## src/rtl/muldiv_pkg.sv

```systemverilog
// rtl/muldiv_pkg.sv - shared types and constants for the HI/LO multiply sequencer
package muldiv_pkg;

    localparam int WIDTH_DEF   = 32;
    localparam int TIMEOUT_DEF = 40;

    // Counter wide enough to hold TIMEOUT-1 with one spare bit for saturation.
    function automatic int cnt_width(input int timeout);
        return $clog2(timeout) + 1;
    endfunction

    localparam int WAIT_CNT_W = cnt_width(TIMEOUT_DEF);

    typedef enum logic [1:0] {
        IDLE  = 2'd0,
        START = 2'd1,
        WAIT  = 2'd2,
        DONE  = 2'd3
    } seq_state_t;

endpackage

```

## src/rtl/hilo_mult_seq_if.sv

```systemverilog
// rtl/hilo_mult_seq_if.sv - handshake between the sequencer and the Booth multiplier
interface hilo_mult_seq_if #(
    parameter int WIDTH = 32
);
    logic             mult_start;
    logic [WIDTH-1:0] mult_outA;
    logic [WIDTH-1:0] mult_outB;
    logic             mult_reset;
    logic [WIDTH-1:0] mult_hi;
    logic [WIDTH-1:0] mult_lo;
    logic             mult_ciclos_end;

    modport master (
        output mult_start,
        output mult_outA,
        output mult_outB,
        output mult_reset,
        input  mult_hi,
        input  mult_lo,
        input  mult_ciclos_end
    );

    modport slave (
        input  mult_start,
        input  mult_outA,
        input  mult_outB,
        input  mult_reset,
        output mult_hi,
        output mult_lo,
        output mult_ciclos_end
    );
endinterface

```

## src/rtl/hilo_regs.sv

```systemverilog
// rtl/hilo_regs.sv - architectural HI/LO register pair
module hilo_regs
    import muldiv_pkg::*;
#(
    parameter int WIDTH = WIDTH_DEF
) (
    input  logic             clock,
    input  logic             reset,
    input  logic             commit,
    input  logic [WIDTH-1:0] commit_hi,
    input  logic [WIDTH-1:0] commit_lo,
    input  logic             hi_we,
    input  logic             lo_we,
    input  logic [WIDTH-1:0] wr_data,
    output logic [WIDTH-1:0] hi,
    output logic [WIDTH-1:0] lo
);

    // A multiplier commit overrides any MTHI/MTLO write in the same cycle.
    always_ff @(posedge clock) begin
        if (!reset) begin
            hi <= '0;
            lo <= '0;
        end else if (commit) begin
            hi <= commit_hi;
            lo <= commit_lo;
        end else begin
            if (hi_we) hi <= wr_data;
            if (lo_we) lo <= wr_data;
        end
    end

endmodule

```

## src/rtl/hilo_mult_seq.sv

```systemverilog
// rtl/hilo_mult_seq.sv - MULT sequencer with HI/LO holding and hang timeout
module hilo_mult_seq
    import muldiv_pkg::*;
#(
    parameter int WIDTH   = WIDTH_DEF,
    parameter int TIMEOUT = TIMEOUT_DEF
) (
    input  logic             clock,
    input  logic             reset,
    input  logic             op_mult,
    input  logic             op_mthi,
    input  logic             op_mtlo,
    input  logic [WIDTH-1:0] wr_data,
    input  logic [WIDTH-1:0] operand_a,
    input  logic [WIDTH-1:0] operand_b,
    hilo_mult_seq_if.master  mul,
    output logic [WIDTH-1:0] hi_out,
    output logic [WIDTH-1:0] lo_out,
    output logic             busy,
    output logic             done,
    output logic             timeout_err
);

    localparam int            CW       = cnt_width(TIMEOUT);
    localparam logic [CW-1:0] CNT_LAST = CW'(TIMEOUT - 1);
    localparam logic [CW-1:0] CNT_MAX  = '1;

    seq_state_t       state_q;
    seq_state_t       state_d;
    logic [CW-1:0]    wait_cnt_q;
    logic [WIDTH-1:0] opa_q;
    logic [WIDTH-1:0] opb_q;
    logic             abort_q;
    logic             timeout_err_q;
    logic             accept;
    logic             commit;
    logic             abort;
    logic             end_qual;
    logic             mt_ok;

    // State register; reset drops any operation in flight without committing.
    always_ff @(posedge clock) begin
        if (!reset) state_q <= IDLE;
        else        state_q <= state_d;
    end

    // Next state; ciclos_end is ignored on the first WAIT cycle to mask a stale sticky flag.
    always_comb begin
        state_d  = state_q;
        accept   = 1'b0;
        commit   = 1'b0;
        abort    = 1'b0;
        end_qual = mul.mult_ciclos_end && (wait_cnt_q != '0);
        case (state_q)
            IDLE: begin
                if (op_mult) begin
                    accept  = 1'b1;
                    state_d = START;
                end
            end
            START: state_d = WAIT;
            WAIT: begin
                if (end_qual) begin
                    commit  = 1'b1;
                    state_d = DONE;
                end else if (wait_cnt_q == CNT_LAST) begin
                    abort   = 1'b1;
                    state_d = IDLE;
                end
            end
            DONE:    state_d = IDLE;
            default: state_d = IDLE;
        endcase
    end

    // WAIT cycle counter: cleared in START, saturating increment in WAIT.
    always_ff @(posedge clock) begin
        if (!reset) begin
            wait_cnt_q <= '0;
        end else if (state_q == START) begin
            wait_cnt_q <= '0;
        end else if (state_q == WAIT && wait_cnt_q != CNT_MAX) begin
            wait_cnt_q <= wait_cnt_q + 1'b1;
        end
    end

    // Operands are held for the multiplier until the next accepted MULT.
    always_ff @(posedge clock) begin
        if (!reset) begin
            opa_q <= '0;
            opb_q <= '0;
        end else if (accept) begin
            opa_q <= operand_a;
            opb_q <= operand_b;
        end
    end

    // One-cycle multiplier reset after a timeout, plus the sticky error flag.
    always_ff @(posedge clock) begin
        if (!reset) begin
            abort_q       <= 1'b0;
            timeout_err_q <= 1'b0;
        end else begin
            abort_q <= abort;
            if (abort) timeout_err_q <= 1'b1;
        end
    end

    // MT* writes only land when idle and not shadowed by a MULT request.
    assign mt_ok = (state_q == IDLE) && !op_mult;

    hilo_regs #(
        .WIDTH (WIDTH)
    ) u_regs (
        .clock     (clock),
        .reset     (reset),
        .commit    (commit),
        .commit_hi (mul.mult_hi),
        .commit_lo (mul.mult_lo),
        .hi_we     (mt_ok && op_mthi),
        .lo_we     (mt_ok && op_mtlo),
        .wr_data   (wr_data),
        .hi        (hi_out),
        .lo        (lo_out)
    );

    assign mul.mult_start = (state_q == START);
    assign mul.mult_outA  = opa_q;
    assign mul.mult_outB  = opb_q;
    assign mul.mult_reset = !reset || abort_q;
    assign busy           = (state_q != IDLE);
    assign done           = (state_q == DONE);
    assign timeout_err    = timeout_err_q;

endmodule

```

## src/flat_wrapper.sv

```systemverilog
// flat-port wrapper written by rule: the top's interface ports become plain ports
module hilo_mult_seq_flat import muldiv_pkg::*;
#(
    parameter int WIDTH   = WIDTH_DEF,
    parameter int TIMEOUT = TIMEOUT_DEF
)
  (clock, reset, op_mult, op_mthi, op_mtlo, wr_data, operand_a, operand_b, hi_out, lo_out, busy, done, timeout_err, mul_mult_start, mul_mult_outA, mul_mult_outB, mul_mult_reset, mul_mult_hi, mul_mult_lo, mul_mult_ciclos_end);
  hilo_mult_seq_if #(.WIDTH(WIDTH)) mul_i ();
  input  logic clock;
  input  logic reset;
  input  logic op_mult;
  input  logic op_mthi;
  input  logic op_mtlo;
  input  logic [WIDTH-1:0] wr_data;
  input  logic [WIDTH-1:0] operand_a;
  input  logic [WIDTH-1:0] operand_b;
  output logic [WIDTH-1:0] hi_out;
  output logic [WIDTH-1:0] lo_out;
  output logic busy;
  output logic done;
  output logic timeout_err;
  output wire logic [$bits(mul_i.mult_start)-1:0] mul_mult_start;
  output wire logic [$bits(mul_i.mult_outA)-1:0] mul_mult_outA;
  output wire logic [$bits(mul_i.mult_outB)-1:0] mul_mult_outB;
  output wire logic [$bits(mul_i.mult_reset)-1:0] mul_mult_reset;
  input wire logic [$bits(mul_i.mult_hi)-1:0] mul_mult_hi;
  input wire logic [$bits(mul_i.mult_lo)-1:0] mul_mult_lo;
  input wire logic [$bits(mul_i.mult_ciclos_end)-1:0] mul_mult_ciclos_end;
  assign mul_mult_start = mul_i.mult_start;
  assign mul_mult_outA = mul_i.mult_outA;
  assign mul_mult_outB = mul_i.mult_outB;
  assign mul_mult_reset = mul_i.mult_reset;
  assign mul_i.mult_hi = mul_mult_hi;
  assign mul_i.mult_lo = mul_mult_lo;
  assign mul_i.mult_ciclos_end = mul_mult_ciclos_end;
  hilo_mult_seq #(.WIDTH(WIDTH), .TIMEOUT(TIMEOUT)) u_core (.clock(clock), .reset(reset), .op_mult(op_mult), .op_mthi(op_mthi), .op_mtlo(op_mtlo), .wr_data(wr_data), .operand_a(operand_a), .operand_b(operand_b), .mul(mul_i), .hi_out(hi_out), .lo_out(lo_out), .busy(busy), .done(done), .timeout_err(timeout_err));
endmodule
```

## config.mk

```make
export PLATFORM = ihp-sg13g2
export DESIGN_NAME = hilo_mult_seq_flat
export DESIGN_NICKNAME = d
export VERILOG_FILES = /design/src/rtl/muldiv_pkg.sv /design/src/rtl/hilo_mult_seq_if.sv /design/src/rtl/hilo_regs.sv /design/src/rtl/hilo_mult_seq.sv /design/src/flat_wrapper.sv
export SDC_FILE = /design/constraint.sdc
export NUM_CORES = 1
export LEC_CHECK = 0
export BUFFER_PORTS_ARGS = -buffer_cell sg13g2_buf_2
export CAP_MARGIN = 25
export CORE_ASPECT_RATIO = 0.7
export CORE_MARGIN = 25
export CORE_UTILIZATION = 35
export DETAILED_ROUTE_END_ITERATION = 10
export PLACE_DENSITY_LB_ADDON = 0.15
export SLEW_MARGIN = 40
export SYNTH_ARGS = -nofsm -noshare
export SYNTH_HDL_FRONTEND = slang
export SYNTH_SLANG_ARGS = --single-unit
```

## constraint.sdc

```tcl
create_clock -name clock -period 1.22 [get_ports clock]
set_input_delay 0.122 -clock clock [delete_from_list [all_inputs] [get_ports clock]]
set_output_delay 0.122 -clock clock [all_outputs]
set_load 0.01 [all_outputs]
```

==> flow_summary.yaml <==
outcome:
  outcome: "complete, but fails checks"
  violations: "max-fanout violations"
sta:
  hold_viol: 0
  tns_ns: 0
  worst_pin_slew_ns: 0.257
  hold_ws_ns: 0.0172
  fmax_mhz: 884
  finalSetupViolCount: 0
  clock_skew_ns: 0.0139
  drv_fanout: 1
  min_period_ns: 1.13
  slew_headroom_pct: 89.8
  rsz0062_at_grt: "no"
  slew_violations: 0
  post-route-period-util_pct: 92.7
routing:
  wl_per_cell_um: 28.7
  post-route-drc-count: 0
  wl_metal4_um: 717
  firstDrtPassIters: 4
  top_layer: "Metal4"
  vias_per_cell: 5.12
  wl_mm: 38.5
  metal3WireLength_mm: 15.0
  route.vias.total: 6884
  wl_metal2_mm: 22.8
  dr.first_iter.drc_count: 315
  ant_nets: 0
pwr:
  comb_power_share_pct: 14.9
  ir_worst_vdd_uv: 9590
  seq_power_share_pct: 46.6
  p_leak_nw: 1090
  p_switching_mw: 2.77
  intPower_mw: 11.8
  clkPwrFrac_pct: 38.5
  pwr_density_cell_nw_per_um2: 707
  p_sw_share_pct: 19.0
yosys:
  synth-seq-cells: 139
  yosysWarningCount: 1
  syn-mean-instance-area_sq_um: 19.7
  synthSimpleGateAreaFrac_pct: 7.98
  syn_inst: 650
  synth_xor_area_share_pct: 0
  synth_compound_area_share_pct: 20.8
  synth_comb_area_leader: "compound AO/OA/AOI/OAI gates"
  synth_area_leaders: "dfrbpq_1 (53%), o21ai_1 (9.3%), mux2_1 (9.1%)"
  ys_types: 30
  seq_area_frac_synth_pct: 53.1
  syn_area_sq_um: 12800
  muxShareOfSynthArea_pct: 9.05
  yosysTopAreaCell: "dfrbpq_1"
  yosys.area.top_type_share_pct: 53.1
finish:
  layout-drive-gt1-share_pct: 29.7
  num_antenna_cells: 0
  area_delta_synth_final_pct: 61.2
  layout_commonest_cell: "buf_2"
  most-common-layout-cells: "buf_2 (315), dlygate4sd3_1 (156), dfrbpq_1 (139), tiehi (139), o21ai_1 (132)"
  nets: 1501
worst_setup_path:
  cp.arrival_ns: 1.39
  path_class: "reg2reg"
  worst_ep_required_time_ns: 1.48
  critPathMaxFanout: 6
  critPathCaptureType: "flop"
  crit_path_start_kind: "flop"
clock_tree:
  numCtsBuffers: 49
  tritoncts: "built"
  clkSlewWorstSetupHoldPaths_ns: 0.03
  clock_latency_ns: 0.37
  clockRootBuffer: "buf_8"
  cts.htree.levels: 5
  clock_sinks: 139
  cts_max_path_buffers: 3
hold_path:
  hold_path_class: "in2reg"
die:
  die_h_um: 210
  tap_cells: 0
  core_area_sq_um: 35300
  num_io_pins: 299
  std_cell_rows: 41
  start_util_pct: 36.3
  die_area_sq_um: 58600
  die_x_um: 279
job:
  maxCapViolations: 0
global_routing:
  grt_max_degree: 17
  track_usage_pct: 8.47
  grt_pass1_wl_mm: 55.4
  overflow: 0
  antenna_found_initial: 0
  grt_pass1_vias: 7252
placed_design:
  dp_hpwl_mm: 29.6
  place.gp.congestion: 0.575
  portBuffers: 298
worst max-delay path, stage by stage, from the launching register on:
cell      delay, ns
dfrbpq_1       0.22
or2_1          0.11
or2_1          0.14
buf_4          0.15
buf_1          0.14
mux2_1         0.19
and2_1         0.08
path summary, 6_finish.rpt:
check,start,end,slack [ns],cells past startpoint
min,wr_data[20],u_core.u_regs.lo[20],0.02,3
min reg2reg,u_core.wait_cnt_q[1],u_core.wait_cnt_q[1],0.36,2
max,u_core.state_q[1],u_core.mul.mult_outA[27],0.09,6
max reg2reg,u_core.state_q[1],u_core.mul.mult_outA[27],0.09,6
flip-flops by register name, summed over array words and instances (netlist names):
register and cells:
u_core.timeout_err 1, u_core.mul.mult_outA 32, u_core.wait_cnt_q 7, u_core.u_regs.lo 32
u_core.mul.mult_outB 32, u_core.u_regs.hi 32, u_core.abort_q 1, u_core.state_q 2
cell families (layout without fill, tap and decap cells):
family / after synthesis / after routing
compound gates: 267 / 267
flops: 139 / 139
simple gates: 109 / 109
buf+inv: 70 / 626
mux: 64 / 64
other cells: 1 / 139
power groups by stage:
stage / Combinational [mW] / Clock, mW / Sequential (mW)
floorplan: 1.04 / 0 / 6.91
global placement: 1.85 / 0 / 6.86
detailed placement: 1.84 / 0 / 6.86
CTS: 2.16 / 5.70 / 6.81
global route: 2.36 / 5.92 / 6.84
finish: 2.17 / 5.62 / 6.81
per-layer routing:
metal | vias to the layer above | GRT usage [%]
Metal1 | 3646 | -
Metal2 | 3137 | 22.4
Metal3 | 101 | 12.4
Metal4 | 0 | 0.116
Metal5 | - | 0
synthesized netlist by cell type:
cell type	number
nand2_2	2
a21o_1	64
buf_16	7
buf_8	17
nand3_1	4
o21ai_1	132
buf_2	9
dfrbpq_1	139
nor4_2	1
and2_1	72
a221oi_1	1
nand2b_1	2
tiehi	1
a21oi_1	68
and4_1	1
inv_1	7
nor3_1	6
nor2_1	5
or2_1	2
a21o_2	1
nand2_1	5
buf_1	16
and3_2	1
nand4_1	3
mux2_1	64
nand3b_1	2
buf_4	14
nor2b_1	1
nor3_2	2
a21oi_2	1
metrics by stage:
step           utilization [%]  setup slack, ns  total power, mW  instances  instance area (sq um)
2_1_floorplan                -            0.199             7.96        788                  13800
3_3_place_gp              46.8            0.103             8.70       1124                  16500
3_5_place_dp              46.8           0.0939             8.71       1124                  16500
4_1_cts                   58.2           0.0826             14.7       1335                  20600
5_1_grt                   58.5          0.00623             15.1       1344                  20700
6_report                  58.5           0.0891             14.6       1344                  20700
final cells by class:
class / count / area (sq um)
inverter: 7 / 38.1
multi-input combinational: 440 / 4860
sequential: 139 / 6810
clock inverter: 11 / 59.9
clock buffer: 49 / 1500
tie: 139 / 1010
timing repair buffer: 559 / 6400
fill: 1907 / 14700
repair_timing:
item / CTS / global route
endpoints found under the setup margin: 0 / 3
hold endpoints to repair: 119 / 5
setup buffers: 0 / 4
resized for setup: 0 / 2
hold buffers: 151 / 5
No activity file was read; power rests on OpenSTA's default activity.
